This design was run with a modified .lib file in place of the original IHP SG13G2 PDK's. Gate delays, capacitances and power were changed (see the excerpt below), so these are not the results of the original IHP SG13G2. The PDK's .lef, .gds and wire RC files are unchanged.

<file path="src/rtl/truth_table_sequencer_pkg.sv">
// Shared types and constants for the truth-table sequencer.
// Holds the sweep FSM encoding and the vector-index mapping helper.
package truth_table_sequencer_pkg;

   typedef enum logic [1:0] {
      ST_IDLE,
      ST_DRIVE,
      ST_SAMPLE,
      ST_DONE
   } state_e;

   localparam int NVEC3 = 8;
   localparam int NVEC4 = 16;

   localparam logic [3:0] LAST3 = 4'(NVEC3 - 1);
   localparam logic [3:0] LAST4 = 4'(NVEC4 - 1);

   // Returns {a,b,c,d}; in 3-variable mode d is tied low.
   function automatic logic [3:0] vec_map(input logic [3:0] idx,
                                          input logic       m4);
      return m4 ? idx : {idx[2:0], 1'b0};
   endfunction

endpackage

</file>
<file path="src/rtl/truth_table_sequencer_vec_counter.sv">
// Vector index counter and settle-time counter for the sequencer.
// Both counters saturate at their terminal count.
module tt_vec_counter
   import truth_table_sequencer_pkg::*;
#(
   parameter int SETTLE_CYCLES = 1
) (
   input  logic       clk,
   input  logic       rst,
   input  logic       idx_clr,
   input  logic       idx_en,
   input  logic [3:0] idx_last,
   output logic [3:0] idx,
   output logic       idx_tc,
   input  logic       settle_clr,
   input  logic       settle_en,
   output logic       settle_tc
);

   localparam logic [3:0] SETTLE_LAST = 4'(SETTLE_CYCLES - 1);

   logic [3:0] idx_q, idx_d;
   logic [3:0] settle_q, settle_d;

   assign idx       = idx_q;
   assign idx_tc    = (idx_q == idx_last);
   assign settle_tc = (settle_q == SETTLE_LAST);

   always_comb begin
      idx_d = idx_q;
      if (idx_clr) begin
         idx_d = 4'd0;
      end else if (idx_en && !idx_tc) begin
         idx_d = idx_q + 4'd1;
      end
   end

   always_comb begin
      settle_d = settle_q;
      if (settle_clr) begin
         settle_d = 4'd0;
      end else if (settle_en && !settle_tc) begin
         settle_d = settle_q + 4'd1;
      end
   end

   always_ff @(posedge clk or posedge rst) begin
      if (rst) begin
         idx_q    <= 4'd0;
         settle_q <= 4'd0;
      end else begin
         idx_q    <= idx_d;
         settle_q <= settle_d;
      end
   end

endmodule

</file>
<file path="src/rtl/truth_table_sequencer.sv">
// Sweeps 3- or 4-variable input vectors into SOP/POS implementations
// and captures both truth tables plus mismatch statistics.
module truth_table_sequencer
   import truth_table_sequencer_pkg::*;
#(
   parameter int SETTLE_CYCLES = 1
) (
   input  logic        clk,
   input  logic        rst,
   input  logic        start,
   input  logic        mode4,
   input  logic        abort,
   output logic        a,
   output logic        b,
   output logic        c,
   output logic        d,
   input  logic        sop_in,
   input  logic        pos_in,
   output logic        busy,
   output logic        done,
   output logic [15:0] sop_table,
   output logic [15:0] pos_table,
   output logic [4:0]  mismatch_count,
   output logic [3:0]  first_mismatch,
   output logic        mismatch_flag
);

   state_e      state_q, state_d;
   logic        mode4_q, mode4_d;
   logic [3:0]  vec_q, vec_d;
   logic        busy_q, busy_d;
   logic        done_q, done_d;
   logic [15:0] sop_q, sop_d;
   logic [15:0] pos_q, pos_d;
   logic [4:0]  cnt_q, cnt_d;
   logic [3:0]  first_q, first_d;
   logic        flag_q, flag_d;

   logic [3:0]  idx;
   logic        idx_tc;
   logic        settle_tc;
   logic        start_acc;

   assign start_acc = (state_q == ST_IDLE) && start;

   tt_vec_counter #(
      .SETTLE_CYCLES (SETTLE_CYCLES)
   ) u_cnt (
      .clk        (clk),
      .rst        (rst),
      .idx_clr    (start_acc),
      .idx_en     ((state_q == ST_SAMPLE) && !abort),
      .idx_last   (mode4_q ? LAST4 : LAST3),
      .idx        (idx),
      .idx_tc     (idx_tc),
      .settle_clr (state_q != ST_DRIVE),
      .settle_en  ((state_q == ST_DRIVE) && !abort),
      .settle_tc  (settle_tc)
   );

   always_comb begin
      state_d = state_q;
      mode4_d = mode4_q;
      vec_d   = vec_q;
      done_d  = 1'b0;
      sop_d   = sop_q;
      pos_d   = pos_q;
      cnt_d   = cnt_q;
      first_d = first_q;
      flag_d  = flag_q;
      unique case (state_q)
         ST_IDLE: begin
            if (start) begin
               state_d = ST_DRIVE;
               mode4_d = mode4;
               vec_d   = 4'd0;
               sop_d   = 16'd0;
               pos_d   = 16'd0;
               cnt_d   = 5'd0;
               first_d = 4'd0;
               flag_d  = 1'b0;
            end
         end
         ST_DRIVE: begin
            if (abort) begin
               state_d = ST_IDLE;
            end else if (settle_tc) begin
               state_d = ST_SAMPLE;
            end
         end
         ST_SAMPLE: begin
            // Abort wins: the in-flight sample is dropped.
            if (abort) begin
               state_d = ST_IDLE;
            end else begin
               sop_d[idx] = sop_in;
               pos_d[idx] = pos_in;
               if (sop_in != pos_in) begin
                  cnt_d = cnt_q + 5'd1;
                  if (!flag_q) begin
                     first_d = idx;
                     flag_d  = 1'b1;
                  end
               end
               if (idx_tc) begin
                  state_d = ST_DONE;
                  done_d  = 1'b1;
               end else begin
                  state_d = ST_DRIVE;
                  vec_d   = vec_map(idx + 4'd1, mode4_q);
               end
            end
         end
         ST_DONE: begin
            state_d = ST_IDLE;
         end
      endcase
      busy_d = (state_d == ST_DRIVE) || (state_d == ST_SAMPLE);
   end

   always_ff @(posedge clk or posedge rst) begin
      if (rst) begin
         state_q <= ST_IDLE;
         mode4_q <= 1'b0;
         vec_q   <= 4'd0;
         busy_q  <= 1'b0;
         done_q  <= 1'b0;
         sop_q   <= 16'd0;
         pos_q   <= 16'd0;
         cnt_q   <= 5'd0;
         first_q <= 4'd0;
         flag_q  <= 1'b0;
      end else begin
         state_q <= state_d;
         mode4_q <= mode4_d;
         vec_q   <= vec_d;
         busy_q  <= busy_d;
         done_q  <= done_d;
         sop_q   <= sop_d;
         pos_q   <= pos_d;
         cnt_q   <= cnt_d;
         first_q <= first_d;
         flag_q  <= flag_d;
      end
   end

   assign a              = vec_q[3];
   assign b              = vec_q[2];
   assign c              = vec_q[1];
   assign d              = vec_q[0];
   assign busy           = busy_q;
   assign done           = done_q;
   assign sop_table      = sop_q;
   assign pos_table      = pos_q;
   assign mismatch_count = cnt_q;
   assign first_mismatch = first_q;
   assign mismatch_flag  = flag_q;

endmodule

</file>
<file path="config.mk">
export PLATFORM = ihp-sg13g2
export DESIGN_NAME = truth_table_sequencer
export DESIGN_NICKNAME = d
export VERILOG_FILES = /design/src/rtl/truth_table_sequencer_pkg.sv /design/src/rtl/truth_table_sequencer_vec_counter.sv /design/src/rtl/truth_table_sequencer.sv
export SDC_FILE = /design/constraint.sdc
export NUM_CORES = 1
export LEC_CHECK = 0
export BUFFER_PORTS_ARGS = -buffer_cell sg13g2_buf_2
export CORE_ASPECT_RATIO = 1.75
export CORE_UTILIZATION = 45
export DETAILED_ROUTE_END_ITERATION = 10
export GPL_ROUTABILITY_DRIVEN = 0
export LIB_FILES = /design/modified/sg13g2_stdcell_typ_1p20V_25C.lib
export PLACE_DENSITY = 0.71
export SLEW_MARGIN = 20
export SYNTH_ARGS = -nofsm -noshare
export SYNTH_HDL_FRONTEND = slang
export SYNTH_SLANG_ARGS = --single-unit
</file>
<file path="constraint.sdc">
create_clock -name clk -period 1.4 [get_ports clk]
set_clock_uncertainty 0.1 [all_clocks]
set_input_delay 0.14 -clock clk [delete_from_list [all_inputs] [get_ports clk]]
set_output_delay 0.14 -clock clk [all_outputs]
set_load 0.03 [all_outputs]
</file>
<file path="ihp-sg13g2_excerpts/config.mk">
# Some lines of ihp-sg13g2/config.mk
# The design's config.mk overrides what is set with ?=.
export DONT_USE_CELLS += \
sg13g2_lgcp_1 \
sg13g2_sighold \
sg13g2_slgcp_1 \
sg13g2_dfrbp_2
export CORE_MARGIN ?= 17.5
export PLACE_DENSITY ?= 0.65
export MIN_ROUTING_LAYER    ?= Metal2
export MAX_ROUTING_LAYER    ?= Metal5
</file>
<file path="ihp-sg13g2_excerpts/tech.lef">
# Some lines of ihp-sg13g2/lef/sg13g2_tech.lef
LAYER Metal2
  TYPE ROUTING ;
  DIRECTION VERTICAL ;
  PITCH 0.48 ;
  WIDTH 0.20 ;
END Metal2
LAYER Metal3
  TYPE ROUTING ;
  DIRECTION HORIZONTAL ;
  PITCH 0.42 ;
  WIDTH 0.20 ;
END Metal3
LAYER Metal4
  TYPE ROUTING ;
  DIRECTION VERTICAL ;
  PITCH 0.48 ;
  WIDTH 0.20 ;
END Metal4
LAYER Metal5
  TYPE ROUTING ;
  DIRECTION HORIZONTAL ;
  PITCH 0.42 ;
  WIDTH 0.20 ;
END Metal5
# Some lines of ihp-sg13g2/lef/sg13g2_stdcell.lef
SITE CoreSite
  CLASS CORE ;
  SIZE 0.48 BY 3.78 ;
END CoreSite
</file>
<file path="ihp-sg13g2_excerpts/setRC.tcl">
# Some lines of ihp-sg13g2/setRC.tcl
# Resistance in kohm and capacitance in pF, per um of wire. Final timing uses extracted values instead.
set_layer_rc -layer Metal2 -resistance 2.53519E-03 -capacitance 1.69121E-04
set_layer_rc -layer Metal3 -resistance 1.54329E-03 -capacitance 1.82832E-04
set_layer_rc -layer Metal4 -resistance 6.31424E-04 -capacitance 1.66454E-04
set_layer_rc -layer Metal5 -resistance 6.84051E-04 -capacitance 8.57431E-05
set_wire_rc -signal -resistance 2.07259E-03 -capacitance 1.73072E-04
set_wire_rc -clock -resistance 2.48603E-03 -capacitance 1.44812E-04
</file>
<file path="ihp-sg13g2_excerpts/modified/cells.lib">
/* modified .lib: these are not the original PDK's values */
/* Excerpt of the modified library that the flow read. Cells: for some kinds of gate, the type with
   the most instances after synthesis (run 1). It also covers part of the worst setup path after
   synthesis (run 1). Delay tables are given for some arcs of that path, cut to the rows and columns
   near its slews and loads. Of an arc's conditions, only those that set its delay on the path are
   kept. Further tables are examples, with their first few index points only. Other cells,
   attributes and tables are omitted. */
/* /design/modified/sg13g2_stdcell_typ_1p20V_25C.lib (modified) */
library (sg13g2_stdcell_typ_1p20V_25C) {
  delay_model : table_lookup;
  capacitive_load_unit (1,pf);
  leakage_power_unit : "1pW";
  time_unit : "1ns";
  voltage_unit : "1V";
  nom_voltage : 1.2;
  power_lut_template (POWER_7x7ds1) {
    variable_1 : input_transition_time;
    variable_2 : total_output_net_capacitance;
  }
  lu_table_template (TIMING_DELAY_7x7ds1) {
    variable_1 : input_net_transition;
    variable_2 : total_output_net_capacitance;
  }
  power_lut_template (passive_POWER_7x1ds1) {
    variable_1 : input_transition_time;
  }
  cell (sg13g2_a21o_1) {
    area : 12.7008;
    cell_leakage_power : 63.3184;
    pin (X) {
      direction : "output";
      function : "((A1*A2)+B1)";
      timing () {
        related_pin : "A2";
        timing_sense : positive_unate;
        timing_type : combinational;
        when : "!B1";
        cell_fall (TIMING_DELAY_7x7ds1) {
          index_1 ("0.0186, 0.0966, 0.174");
          index_2 ("0.001, 0.0234, 0.039");
          values ( \
            "0.066365, 0.108922, 0.132801", \
            "0.0869906, 0.129982, 0.15382", \
            "0.101345, 0.145244, 0.169278" \
          );
        }
      }
      internal_power () {
        related_pin : "B1";
        rise_power (POWER_7x7ds1) {
          index_1 ("0.0186, 0.0966");
          index_2 ("0.001, 0.0234");
          values ( \
            "0.0108699, 0.0115937", \
            "0.0102507, 0.010865" \
          );
        }
      }
    }
    pin (A1) {
      direction : "input";
      capacitance : 0.00345133;
    }
    pin (A2) {
      direction : "input";
      capacitance : 0.00356532;
    }
    pin (B1) {
      direction : "input";
      capacitance : 0.00334217;
    }
  }
  cell (sg13g2_and2_1) {
    area : 9.072;
    cell_leakage_power : 71.5572;
    pin (X) {
      direction : "output";
      function : "(A*B)";
      timing () {
        related_pin : "A";
        timing_sense : positive_unate;
        timing_type : combinational;
        cell_rise (TIMING_DELAY_7x7ds1) {
          index_1 ("0.0186, 0.0966, 0.174");
          index_2 ("0.001, 0.0234");
          values ( \
            "0.0417674, 0.0851017", \
            "0.0620469, 0.105994", \
            "0.0753549, 0.119823" \
          );
        }
      }
    }
    pin (A) {
      direction : "input";
      capacitance : 0.00340703;
    }
    pin (B) {
      direction : "input";
      capacitance : 0.0033984;
    }
  }
  cell (sg13g2_buf_8) {
    area : 23.5872;
    cell_leakage_power : 297.857;
    pin (X) {
      direction : "output";
      function : "A";
      timing () {
        related_pin : "A";
        timing_sense : positive_unate;
        timing_type : combinational;
        cell_rise (TIMING_DELAY_7x7ds1) {
          index_1 ("0.0186, 0.0966, 0.174");
          index_2 ("0.001, 0.1872, 0.312");
          values ( \
            "0.0318461, 0.0733653, 0.0983695", \
            "0.0533967, 0.0955861, 0.120505", \
            "0.0674173, 0.110726, 0.135592" \
          );
        }
      }
    }
    pin (A) {
      direction : "input";
      capacitance : 0.00907973;
    }
  }
  cell (sg13g2_dfrbpq_1) {
    area : 48.9888;
    cell_leakage_power : 347.151;
    pin (Q) {
      direction : "output";
      function : "IQ";
      timing () {
        related_pin : "CLK";
        timing_sense : non_unate;
        timing_type : rising_edge;
        cell_rise (TIMING_DELAY_7x7ds1) {
          index_1 ("0.0186, 0.0966, 0.174");
          index_2 ("0.001, 0.0234");
          values ( \
            "0.0890978, 0.126287", \
            "0.110513, 0.14803", \
            "0.125145, 0.162593" \
          );
        }
      }
    }
    pin (CLK) {
      direction : "input";
      capacitance : 0.00274198;
      internal_power () {
        rise_power (passive_POWER_7x1ds1) {
          index_1 ("0.0186, 0.0966");
          values ( \
            "0.0208785, 0.0201483" \
          );
        }
      }
    }
    pin (D) {
      direction : "input";
      capacitance : 0.00140542;
    }
    pin (RESET_B) {
      direction : "input";
      capacitance : 0.00503579;
    }
    ff (IQ,IQN) {
      clear : "RESET_B'";
      clocked_on : "CLK";
      next_state : "D";
    }
  }
  cell (sg13g2_inv_1) {
    area : 5.4432;
    cell_leakage_power : 42.8422;
    pin (Y) {
      direction : "output";
      function : "!(A)";
      timing () {
        related_pin : "A";
        timing_sense : negative_unate;
        timing_type : combinational;
        cell_rise (TIMING_DELAY_7x7ds1) {
          index_1 ("0.0186, 0.0966");
          index_2 ("0.001, 0.0234");
          values ( \
            "0.0143953, 0.0594278", \
            "0.0278834, 0.0891653" \
          );
        }
      }
    }
    pin (A) {
      direction : "input";
      capacitance : 0.0031542;
    }
  }
  cell (sg13g2_mux2_1) {
    area : 18.144;
    cell_leakage_power : 100.999;
    pin (X) {
      direction : "output";
      function : "(!S*A0)+(S*A1)";
      timing () {
        related_pin : "S";
        timing_sense : negative_unate;
        timing_type : combinational;
        when : "(A0 * !A1)";
        cell_fall (TIMING_DELAY_7x7ds1) {
          index_1 ("0.0186, 0.0966, 0.174");
          index_2 ("0.001, 0.0234, 0.039");
          values ( \
            "0.0887085, 0.130998, 0.154119", \
            "0.110075, 0.152318, 0.175517", \
            "0.12369, 0.165858, 0.189153" \
          );
        }
      }
      internal_power () {
        related_pin : "S";
        rise_power (POWER_7x7ds1) {
          index_1 ("0.0186, 0.0966");
          index_2 ("0.001, 0.0234, 0.039");
          values ( \
            "0.0174274, 0.0181582, 0.018211", \
            "0.017252, 0.0179457, 0.0180578" \
          );
        }
      }
    }
    pin (A0) {
      direction : "input";
      capacitance : 0.00316983;
    }
    pin (A1) {
      direction : "input";
      capacitance : 0.00328846;
    }
    pin (S) {
      direction : "input";
      capacitance : 0.00575735;
    }
  }
  cell (sg13g2_nand2_1) {
    area : 7.2576;
    cell_leakage_power : 35.7481;
    pin (Y) {
      direction : "output";
      function : "!(A*B)";
    }
    pin (A) {
      direction : "input";
      capacitance : 0.00294365;
    }
    pin (B) {
      direction : "input";
      capacitance : 0.00303768;
    }
  }
  cell (sg13g2_nand2b_1) {
    area : 9.072;
    pin (Y) {
      direction : "output";
      function : "!(!A_N*B)";
      timing () {
        related_pin : "A_N";
        timing_sense : positive_unate;
        timing_type : combinational;
        cell_fall (TIMING_DELAY_7x7ds1) {
          index_1 ("0.0186, 0.0966");
          index_2 ("0.001, 0.0234");
          values ( \
            "0.0407227, 0.103146", \
            "0.0616578, 0.124467" \
          );
        }
      }
    }
    pin (A_N) {
      direction : "input";
      capacitance : 0.00228702;
    }
    pin (B) {
      direction : "input";
      capacitance : 0.00308588;
    }
  }
  cell (sg13g2_nor2_1) {
    area : 7.2576;
    cell_leakage_power : 54.7295;
    pin (Y) {
      direction : "output";
      function : "!(A+B)";
    }
    pin (A) {
      direction : "input";
      capacitance : 0.00337515;
    }
    pin (B) {
      direction : "input";
      capacitance : 0.00324016;
    }
  }
  cell (sg13g2_nor4_2) {
    area : 21.7728;
    pin (Y) {
      direction : "output";
      function : "!(A+B+C+D)";
      timing () {
        related_pin : "C";
        timing_sense : negative_unate;
        timing_type : combinational;
        cell_rise (TIMING_DELAY_7x7ds1) {
          index_1 ("0.0186, 0.0966, 0.174");
          index_2 ("0.001, 0.0468");
          values ( \
            "0.0768513, 0.307865", \
            "0.0967386, 0.329808", \
            "0.110107, 0.35021" \
          );
        }
      }
    }
    pin (A) {
      direction : "input";
      capacitance : 0.00639236;
    }
    pin (B) {
      direction : "input";
      capacitance : 0.00634605;
    }
    pin (C) {
      direction : "input";
      capacitance : 0.00629599;
    }
    pin (D) {
      direction : "input";
      capacitance : 0.00614271;
    }
  }
  cell (sg13g2_o21ai_1) {
    area : 9.072;
    cell_leakage_power : 91.1808;
    pin (Y) {
      direction : "output";
      function : "!((A1+A2)*B1)";
      timing () {
        related_pin : "A1";
        timing_sense : negative_unate;
        timing_type : combinational;
        cell_rise (TIMING_DELAY_7x7ds1) {
          index_1 ("0.0186, 0.0966, 0.174");
          index_2 ("0.001, 0.0234, 0.039");
          values ( \
            "0.0507995, 0.169957, 0.251548", \
            "0.0724647, 0.194584, 0.276391", \
            "0.0865518, 0.215661, 0.297767" \
          );
        }
      }
    }
    pin (A1) {
      direction : "input";
      capacitance : 0.00407958;
    }
    pin (A2) {
      direction : "input";
      capacitance : 0.00404213;
    }
    pin (B1) {
      direction : "input";
      capacitance : 0.00388365;
    }
  }
  cell (sg13g2_or2_1) {
    area : 9.072;
    cell_leakage_power : 45.958;
    pin (X) {
      direction : "output";
      function : "(A+B)";
      timing () {
        related_pin : "A";
        timing_sense : positive_unate;
        timing_type : combinational;
        cell_rise (TIMING_DELAY_7x7ds1) {
          index_1 ("0.0186, 0.0966");
          index_2 ("0.001, 0.0234");
          values ( \
            "0.040584, 0.0880855", \
            "0.0673419, 0.11522" \
          );
        }
      }
    }
    pin (A) {
      direction : "input";
      capacitance : 0.00288844;
    }
    pin (B) {
      direction : "input";
      capacitance : 0.00268763;
    }
  }
  cell (sg13g2_xnor2_1) {
    area : 14.5152;
    cell_leakage_power : 89.5928;
    pin (Y) {
      direction : "output";
      function : "!(A^B)";
      timing () {
        related_pin : "A";
        timing_sense : non_unate;
        timing_type : combinational;
        cell_rise (TIMING_DELAY_7x7ds1) {
          index_1 ("0.0186, 0.0966");
          index_2 ("0.001, 0.0234");
          values ( \
            "0.0353575, 0.12117", \
            "0.0532596, 0.142079" \
          );
        }
      }
    }
    pin (A) {
      direction : "input";
      capacitance : 0.00505961;
    }
    pin (B) {
      direction : "input";
      capacitance : 0.00457948;
    }
  }
}
</file>
# results with the modified .lib
Use of the excerpt's cells after synthesis (run 1)
cells by type
  cell type                      number  area of all instances (um^2)
  dfrbpq_1                       59      2890.3
  a21o_1                         29      368.3
  nor2_1                         27      196.0
  and2_1                         23      208.7
  inv_1                          14      76.2
  nand2_1                        13      94.3
  mux2_1                         12      217.7
  o21ai_1                        12      108.9
  nand2b_1                       6       54.4
  buf_8                          5       117.9
  xnor2_1                        5       72.6
  nor4_2                         3       65.3
  or2_1                          2       18.1
  types not in the excerpt (20)  89      914.3
  all cells                      299     5403.1

Worst setup path after synthesis (run 1), arc by arc
OpenSTA, ideal clock, no wires.

launch
  kind = input to register
  input arrival = 0.1400 ns

arcs
  cell type  pins    edge in and out  input transition (ns)  fanout  load capacitance (pF)  cell delay (ns)
  nand2b_1   A_N->Y  fall->fall       0.0000                 2       0.0111                 0.0639
  a21o_1     A2->X   fall->fall       0.0521                 3       0.0126                 0.0975
  nor4_2     C->Y    fall->rise       0.0367                 2       0.0116                 0.1351
  mux2_1     S->X    rise->fall       0.1380                 1       0.0014                 0.1181

at the end point
  arrival time = 0.5546 ns
  required time = 1.2329 ns
  path slack = 0.6783 ns

# results with the modified .lib
==> reports/qor.csv, run 1 <==
metric,value,unit
grt_max_degree,17,
slew_violations,0,
synth.distinct_cells,33,
rsz0062_at_grt,no,
hold-worst-slack,0.0489,ns
cts_tree,done,
detail_route.wl_per_cell,27.4,µm
die_h,180,µm
netlist_area,0.00540,mm²
worstHoldPathType,input pin to async pin,
cp_cell_sequence,"dlygate4sd3_1, buf_2, buf_1, nor3_1, buf_1, and2_1, a21o_1",
status,finished with violations,
max_freq,0.947,GHz
clock_power_share,42.3,%
clk_path_buf_depth,2,
placement_rows,37,
clock_latency,0.16,ns
clk_pin_slew_worst_paths,0.01,ns
drt.antenna.violating_nets,0,
n_fill_cell,607,
final_area,0.00669,mm²
finalSetupViolations,0,
routed_wirelength,10600,µm
first_global_vias,2457,
detailed_place_hpwl,8240,µm
cts.root.buffer_cell,sg13g2_buf_8,
portBuffers,54,
fanout_violations,1,
synth_top_cells_by_count,"sg13g2_dfrbpq_1, sg13g2_a21o_1, sg13g2_nor2_1, sg13g2_and2_1, sg13g2_a21oi_1",
htree_levels,4,
critPathKind,input pin to flop,
slowest_delay,0.30,ns
worstSetupStartpointType,input pin,
seqCellArea,0.00289,mm²
failed_checks,max-fanout violations,
drt_iter0_markers,139,
hold_viol_final,0,
die-area,0.0212,mm²
synth_top_cell_area_share,53.5,%
number_of_standard_cells_after_synthesis,299,
finalSetupTns,0,ns
num_vias,2414,
num_io_pins,55,
synthesis.nets,306,
p_sw,910,µW
syn_area_per_cell,18.1,µm²
die_width,118,µm
post_synth_main_area_contributors,"sg13g2_dfrbpq_1, sg13g2_a21o_1, sg13g2_mux2_1",
power.internal,7620,µW
area_occupied_by_multi_input_gates,0.00223,mm²
taps,0,
grt_remaining_overflow,0,
synth_most_common_cell,sg13g2_dfrbpq_1,
track_usage,7.34,%
critical-path-slowest-cell,sg13g2_nor3_1,
cts.sink_count,59,
syn_to_final_growth,23.8,%
viasPerCell,6.24,
pwr_per_cell_area,1280,mW/mm²
max-vdd-ir-drop,11200,µV
final_layout_size_suffix_gt1_share,22.7,%
yosysSeqAreaShare,53.5,%
static-leakage-power,0.260,µW
antenna_cells,0,
cap_violations,0,
power_share_of_the_combinational_group,5.0,%
worstMarginPinSlew,0.340,ns
antenna_found_initial,0,
core_region_area,0.0115,mm²
final_nets,391,
power.switching_fraction,10.7,%
cp_most_frequent_cell,sg13g2_buf_1,
timing.critical_path.buf_inv,4,
wire_length_of_the_first_global_routing_pass,16700,µm
required,1.40,ns
period_minus_slack,1.06,ns
cp-end-kind,flop,
placedInstanceArea,0.00586,mm²
synth-seq-cells,59,
ctsResizeCount,0,
post-cts-setup-buffers,0,
min_period_over_period,75.4,%
power.sequential.fraction,52.7,%
detail_route.first_pass.iterations,4,
synth-warning-count,1,
path_max_fanout,8,
synthDominantAreaCellType,sg13g2_dfrbpq_1,
critPathArrivalTime,1.05,ns
route.detailed.drc,0,
finish.utilization,57.9,%
worst_slew_margin_rel,86.4,%
cts-buffers-inserted,17,
synth-main-ff-cell,sg13g2_dfrbpq_1,
crit_family,buffers and inverters,
initial_core_util,46.8,%
cells by family (layout without fill, tap and decap cells):
kind of cell    after synthesis  count (layout)  synth area share (%)
xor+xnor                      8               8                  2.15
mux                          12              12                  4.03
flops                        59              59                  53.5
compound gates               67              67                  13.4
buf+inv                      28             116                  5.20
simple gates                125             125                  21.7
per-stage QoR:
stage | worst slack [ns] | instances | power, µW
floorplan | 0.387 | 299 | 4840
global placement | 0.391 | 363 | 4930
detailed placement | 0.412 | 363 | 4940
CTS | 0.350 | 387 | 8560
global route | 0.275 | 387 | 8670
finish | 0.344 | 387 | 8530
cells in the final DEF, fill, tap and decap left out, drive strengths merged:
cell,count
dfrbpq,59
inv,14
a22oi,4
nand3b,2
nand2b,10
nand4,4
xor2,3
a21o,29
and2,23
mux2,12
nand3,7
nor4,8
and3,2
a21oi,22
nand2,14
buf,100
nor2,28
o21ai,12
nor3,18
or4,1
xnor2,5
dlygate4sd3,2
or2,2
nor2b,6
power by group through the flow:
| stage | logic [µW] | clock network (µW) | registers (µW) |
|---|---|---|---|
| 2_1_floorplan | 304 | 0 | 4540 |
| 3_3_place_gp | 410 | 0 | 4520 |
| 3_5_place_dp | 416 | 0 | 4520 |
| 4_1_cts | 425 | 3640 | 4500 |
| 5_1_grt | 459 | 3710 | 4510 |
| 6_report | 424 | 3610 | 4500 |
worst paths after layout:
check                      startpoint       endpoint  slack [ns]  cells past startpoint
min in group clk             vec_q[0]       vec_q[0]        0.07                      2
min reg2reg                  vec_q[0]       vec_q[0]        0.07                      2
max in group asynchronous         rst  pos_table[11]        0.87                      4
max reg2reg                state_q[0]   sop_table[4]        0.41                      5
max                             abort   sop_table[4]        0.34                      7
min                               rst   pos_table[5]        0.05                      2
flip-flops by register name, indices dropped and copies added (netlist names):
signal and cells:
mismatch_flag 1, sop_table 16, done 1, first_mismatch 4, vec_q 4, state_q 2, pos_table 16, mode4_q 1
busy 1, u_cnt.idx 4, mismatch_count 5, u_cnt.settle_q 4
cell type report:
| class | count | share of cell area (%) |
|---|---|---|
| flip-flops and latches | 59 | 43.2 |
| multi-input cells | 212 | 33.4 |
| clock buffers | 22 | 11.9 |
| repair buffers | 80 | 10.4 |
| inverters | 14 | 1.14 |
layer usage:
layer | part of all wire [%] | GRT usage, % | wire (µm) | vias to the layer above
Metal3 | 35 | 9.11 | 3720 | 51
Metal5 | 0.0094 | 0 | 1 | -
Metal4 | 2.3 | 0 | 249 | 2
Metal1 | - | - | - | 1259
Metal2 | 63 | 22.0 | 6640 | 1102
timing repair:
| item | in CTS | in global routing |
|---|---|---|
| endpoints found under the hold margin | 2 | 0 |
| setup endpoints to repair | 0 | 0 |
| hold buffers | 2 | 0 |
Power figures use the tool's default switching activity.
==> run 2: changes to the inputs <==
==> constraint.sdc (replaced) <==
create_clock -name clk -period 1.05 [get_ports clk]
set_clock_uncertainty 0.1 [all_clocks]
set_input_delay 0.105 -clock clk [delete_from_list [all_inputs] [get_ports clk]]
set_output_delay 0.105 -clock clk [all_outputs]
set_load 0.03 [all_outputs]
# results with the modified .lib
==> reports/qor.csv, run 2 (same netlist as run 1, synthesis figures left out) <==
metric,value,unit,change
top_layer_used,Metal5,,
reg_to_reg_critical_path_endpoint,pos_table[12],,
num_io_pins,55,,unchanged
max-vdd-ir-drop,13200,µV,+18%
worstHoldPathType,input pin to flop,,
rr_startpoint,state_q[1],,
cp_most_frequent_cell,sg13g2_buf_1,,
worst_hold_path.num_cells,3,,
critical-path-slowest-cell,sg13g2_nor2b_2,,
whs_endpoint,mismatch_flag,,
viasPerCell,6.23,,-0.19%
wl_metal4,375,µm,+51%
final_nets,394,,+0.77%
grt_max_degree,17,,unchanged
finalSetupTns,0,ns,unchanged
finalSetupViolations,0,,unchanged
route.detailed.drc,0,,unchanged
clock_latency,0.16,ns,about the same
taps,0,,unchanged
critPathArrivalTime,0.92,ns,-0.13 ns
placement_rows,37,,unchanged
antenna_found_initial,0,,unchanged
total_power,11400,µW,+33%
clk_path_buf_depth,2,,unchanged
hold-worst-slack,0.0297,ns,-0.0192 ns
final_area,0.00672,mm²,+0.41%
detail_route.first_pass.iterations,4,,unchanged
clk_pin_slew_worst_paths,0.01,ns,about the same
initial_core_util,46.8,%,unchanged
drt_iter0_markers,155,,+12%
post-cts-setup-buffers,0,,unchanged
most_common_library_cell_in_the_layout_ignoring_fill_and_taps,sg13g2_buf_2,,
detail_route.wl_per_cell,26.2,µm,-4.6%
slew_violations,0,,unchanged
fanout_violations,1,,unchanged
dp_cells,367,,+1.1%
htree_levels,4,,unchanged
timing.critical_path.buf_inv,2,,-2
die_width,118,µm,unchanged
syn_to_final_growth,24.3,%,
min_period_over_period,88.3,%,
ctsResizeCount,0,,unchanged
track_usage,7.07,%,-0.26 points
r2r_setup_slk,0.12,ns,-0.29 ns
critPathKind,flop to flop,,
status,finished with violations,,
cts_tree,done,,
cp_cell_sequence,"nor2b_2, nand3_1, buf_1, buf_1, nor4_1, a21o_1",,
routed_wirelength,10200,µm,-3.9%
path_max_fanout,8,,unchanged
cts.sink_count,59,,unchanged
antenna_cells,0,,unchanged
hold_viol_final,0,,unchanged
worst-r2r-cell-count,6,,+1
crit_family,simple AND/OR/NAND/NOR gates,,
placedInstanceArea,0.00591,mm²,+0.74%
pwr_per_cell_area,1690,mW/mm²,+33%
static-leakage-power,0.259,µW,-0.15%
final_layout_size_suffix_gt1_share,23.8,%,+1.1 points
min-delay-start,abort,,
cts-buffers-inserted,17,,unchanged
wire_length_of_the_first_global_routing_pass,16100,µm,-3.9%
failed_checks,max-fanout violations,,
period_minus_slack,0.927,ns,
final_cell_mix,"sg13g2_buf_2, sg13g2_dfrbpq_1, sg13g2_a21o_1",,
route.layer.metal2.wl,6150,µm,-7.5%
grt_remaining_overflow,0,,unchanged
final_cell_count_no_fill,390,,+0.78%
cap_violations,0,,unchanged
num_vias,2428,,+0.58%
cts.root.buffer_cell,sg13g2_buf_8,,
slowest_delay,0.18,ns,-0.12 ns
worst_slew_margin_rel,90.8,%,+4.4 points
portBuffers,54,,unchanged
core_region_area,0.0115,mm²,unchanged
worstSetupStartpointType,flop,,
max_freq,1.08,GHz,
required,1.04,ns,-0.36 ns
rsz0062_at_grt,no,,
die-area,0.0212,mm²,unchanged
worstMarginPinSlew,0.230,ns,-0.110 ns
cp-end-kind,flop,,
metal3WireLength,3670,µm,-1.2%
die_h,180,µm,unchanged
detailed_place_hpwl,7870,µm,-4.5%
drt.antenna.violating_nets,0,,unchanged
n_fill_cell,617,,+1.6%
first_global_vias,2512,,+2.2%
[run 2: cell types whose count changed in the layout (fill, tap and decap cells not counted), sizes merged]
cell / before / now
buf: 100 / 104
dlygate4sd3: 2 / 1
[run 2: layer usage]
layer / GRT usage, % / up-vias
Metal5: 0 / -
Metal1: - / 1265
Metal3: 9.03 / 62
Metal4: 0.296 / 2
Metal2: 20.6 / 1099
[run 2: cell type report]
cell class	count	area, µm²	area share [%]
clock buffers	22	795	11.8
inverters	14	76.2	1.13
multi-input cells	212	2230	33.2
flip-flops and latches	59	2890	43.0
repair buffers	83	724	10.8
[run 2: per-stage QoR]
| step | util [%] | worst slack, ns |
|---|---|---|
| after global routing | 58.2 | 0.0419 |
| after global placement | 51.1 | 0.215 |
| final | 58.2 | 0.123 |
| after floorplan | - | 0.0719 |
| after detailed placement | 51.1 | 0.181 |
| after CTS | 58.2 | 0.146 |
[run 2: where the power goes]
group / total (µW) / internal, µW / switching, µW
combinational: 564 / 258 / 306
sequential: 6000 / 5950 / 53.3
clock: 4800 / 3960 / 834
total: 11400 / 10200 / 1190
[run 2: worst register-to-register path, stage by stage (launching register included)]
cell	delay [ns]
sg13g2_dfrbpq_1	0.14
sg13g2_nor2b_2	0.18
sg13g2_nand3_1	0.09
sg13g2_buf_1	0.10
sg13g2_buf_1	0.08
sg13g2_nor4_1	0.11
sg13g2_a21o_1	0.07
[run 2: timing repair]
action / 4_1_cts / 5_1_grt
endpoints found under the hold margin: 1 / 0
hold buffers: 1 / 0
endpoints found under the setup margin: 0 / 0
[run 2: worst max-delay path by stage]
stage | depth (start not counted) | end | from | slack (ns)
after floorplan | 1 | busy | rst | 0.07
after global placement | 6 | pos_table[12] | state_q[1] | 0.22
after detailed placement | 6 | pos_table[12] | state_q[1] | 0.18
after CTS | 6 | pos_table[12] | state_q[1] | 0.15
after global routing | 6 | pos_table[12] | state_q[1] | 0.04
final | 6 | pos_table[12] | state_q[1] | 0.12
==> run 3: changes to the inputs <==
--- a/config.mk
+++ b/config.mk
@@ -12,6 +12,7 @@
 export GPL_ROUTABILITY_DRIVEN = 0
 export LIB_FILES = /design/modified/sg13g2_stdcell_typ_1p20V_25C.lib
 export PLACE_DENSITY = 0.71
+export SETUP_SLACK_MARGIN = 0.2
 export SLEW_MARGIN = 20
 export SYNTH_ARGS = -nofsm -noshare
 export SYNTH_HDL_FRONTEND = slang
# results with the modified .lib
==> reports/qor.csv, run 3 (same netlist as run 1, synthesis figures left out) <==
metric,value,unit,change
clk_path_buf_depth,2,,unchanged
rsz0062_at_grt,yes,,
most_common_library_cell_in_the_layout_ignoring_fill_and_taps,sg13g2_buf_2,,
status,finished with violations,,
finalSetupTns,0,ns,unchanged
worstMarginPinSlew,0.220,ns,-0.00985 ns
clk_pin_slew_worst_paths,0.01,ns,about the same
clock_latency,0.16,ns,about the same
antenna_found_initial,0,,unchanged
viasPerCell,6.25,,+0.43%
timing.critical_path.buf_inv,1,,-1
portBuffers,54,,unchanged
cts.root.buffer_cell,sg13g2_buf_8,,
failed_checks,max-fanout violations,,
final_layout_size_suffix_gt1_share,24.3,%,+0.40 points
routed_wirelength,10800,µm,+5.6%
cts.sink_count,59,,unchanged
num_vias,2501,,+3.0%
period_minus_slack,0.828,ns,-0.0991 ns
taps,0,,unchanged
path_max_fanout,7,,-1
detail_route.first_pass.iterations,4,,unchanged
reg_to_reg_critical_path_endpoint,vec_q[3],,
worst-r2r-cell-count,5,,-1
htree_levels,4,,unchanged
die_h,180,µm,unchanged
worstSetupStartpointType,flop,,
wl_metal4,441,µm,+18%
final_area,0.00683,mm²,+1.8%
die-area,0.0212,mm²,unchanged
critical-path-slowest-cell,sg13g2_dfrbpq_1,,
first_global_vias,2499,,-0.52%
detailed_place_hpwl,8290,µm,+5.3%
critPathKind,flop to flop,,
metal3WireLength,3840,µm,+4.7%
syn_to_final_growth,26.5,%,
critical_path_cell_count,5,,-1
r2r_setup_slk,0.22,ns,+0.10 ns
rr_startpoint,u_cnt.idx[2],,
placement_rows,37,,unchanged
crit_family,simple AND/OR/NAND/NOR gates,,
cts-buffers-inserted,17,,unchanged
slowest_delay,0.13,ns,-0.05 ns
drt_iter0_markers,132,,-15%
core_region_area,0.0115,mm²,unchanged
min_period_over_period,78.9,%,-9.4 points
detail_route.wl_per_cell,26.9,µm,+2.9%
slew_violations,0,,unchanged
cts_tree,done,,
required,1.04,ns,about the same
critical_path.startpoint,u_cnt.idx[2],,
final_nets,404,,+2.5%
cp_cell_sequence,"buf_1, and3_1, and2_1, a21oi_1, mux2_1",,
max_freq,1.21,GHz,+12%
wire_length_of_the_first_global_routing_pass,16600,µm,+3.2%
hold_viol_final,0,,unchanged
worst_hold_path.num_cells,3,,unchanged
track_usage,7.21,%,+0.13 points
static-leakage-power,0.254,µW,-2.0%
critPathArrivalTime,0.82,ns,-0.10 ns
initial_core_util,46.8,%,unchanged
num_io_pins,55,,unchanged
cap_violations,0,,unchanged
fanout_violations,1,,unchanged
worst_slew_margin_rel,91.2,%,+0.39 points
drt.antenna.violating_nets,0,,unchanged
max-vdd-ir-drop,13100,µV,-0.49%
die_width,118,µm,unchanged
antenna_cells,0,,unchanged
placedInstanceArea,0.00590,mm²,-0.15%
cp-end-kind,flop,,
route.layer.metal2.wl,6490,µm,+5.5%
finalSetupViolations,0,,unchanged
final_cell_mix,"sg13g2_buf_2, sg13g2_dfrbpq_1, sg13g2_buf_1",,
worstHoldPathType,input pin to flop,,
grt_remaining_overflow,0,,unchanged
route.detailed.drc,0,,unchanged
cp-endpoint,vec_q[3],,
grt_max_degree,17,,unchanged
pwr_per_cell_area,1670,mW/mm²,-1.3%
## run 3: cell types whose count changed in the layout (fill, tap and decap cells not counted), sizes merged
cell         delta
buf             +9
dlygate4sd3     +1
## run 3: tightest hold or removal path, delay by kind of cell
kind	cells	cell delay, ns
buf+inv	2	0.09
compound gates	1	0.07
## run 3: worst min-delay path by stage
stage	end	startpoint	slack, ns
floorplan	mode4_q	mode4	0.07
global placement	vec_q[0]	vec_q[0]	0.07
detailed placement	vec_q[0]	vec_q[0]	0.08
CTS	u_cnt.settle_q[3]	rst	0.002
global route	busy	abort	0.03
finish	busy	abort	0.04
## run 3: per-stage QoR
step	hold slack (ns)	total power, µW	util, %	setup WS [ns]	instances
6_report	0.0355	11400	59.2	0.222	400
3_5_place_dp	0.0776	6590	51.1	0.211	367
5_1_grt	0.0297	11600	59.2	0.185	400
3_3_place_gp	0.0716	6580	51.1	0.230	367
4_1_cts	0.00190	11400	58.1	0.213	390
2_1_floorplan	0.0666	6450	-	0.335	299
## run 3: cell type report
| type | instances | area, µm² |
|---|---|---|
| clock buffer | 22 | 795 |
| inverter | 14 | 78.0 |
| fill | 599 | 4710 |
| multi-input combinational | 212 | 2250 |
| timing repair buffer | 93 | 820 |
| sequential | 59 | 2890 |
## run 3: layer usage
metal	GRT usage [%]	share of wire (%)
Metal2	21.3	60
Metal3	9.11	36
Metal4	0.159	4.1
Metal5	0	0
## run 3: where the power goes
part	total, µW	internal (µW)	switching, µW
Clock	4800	3960	839
Sequential	6010	5950	58.5
Combinational	601	291	309
## run 3: repair_timing
action                                  4_1_cts  5_1_grt
hold endpoints to repair                      1        1
hold buffers                                  1        1
setup buffers                                 0        9
resized for setup                             0        4
endpoints found under the setup margin        0       30
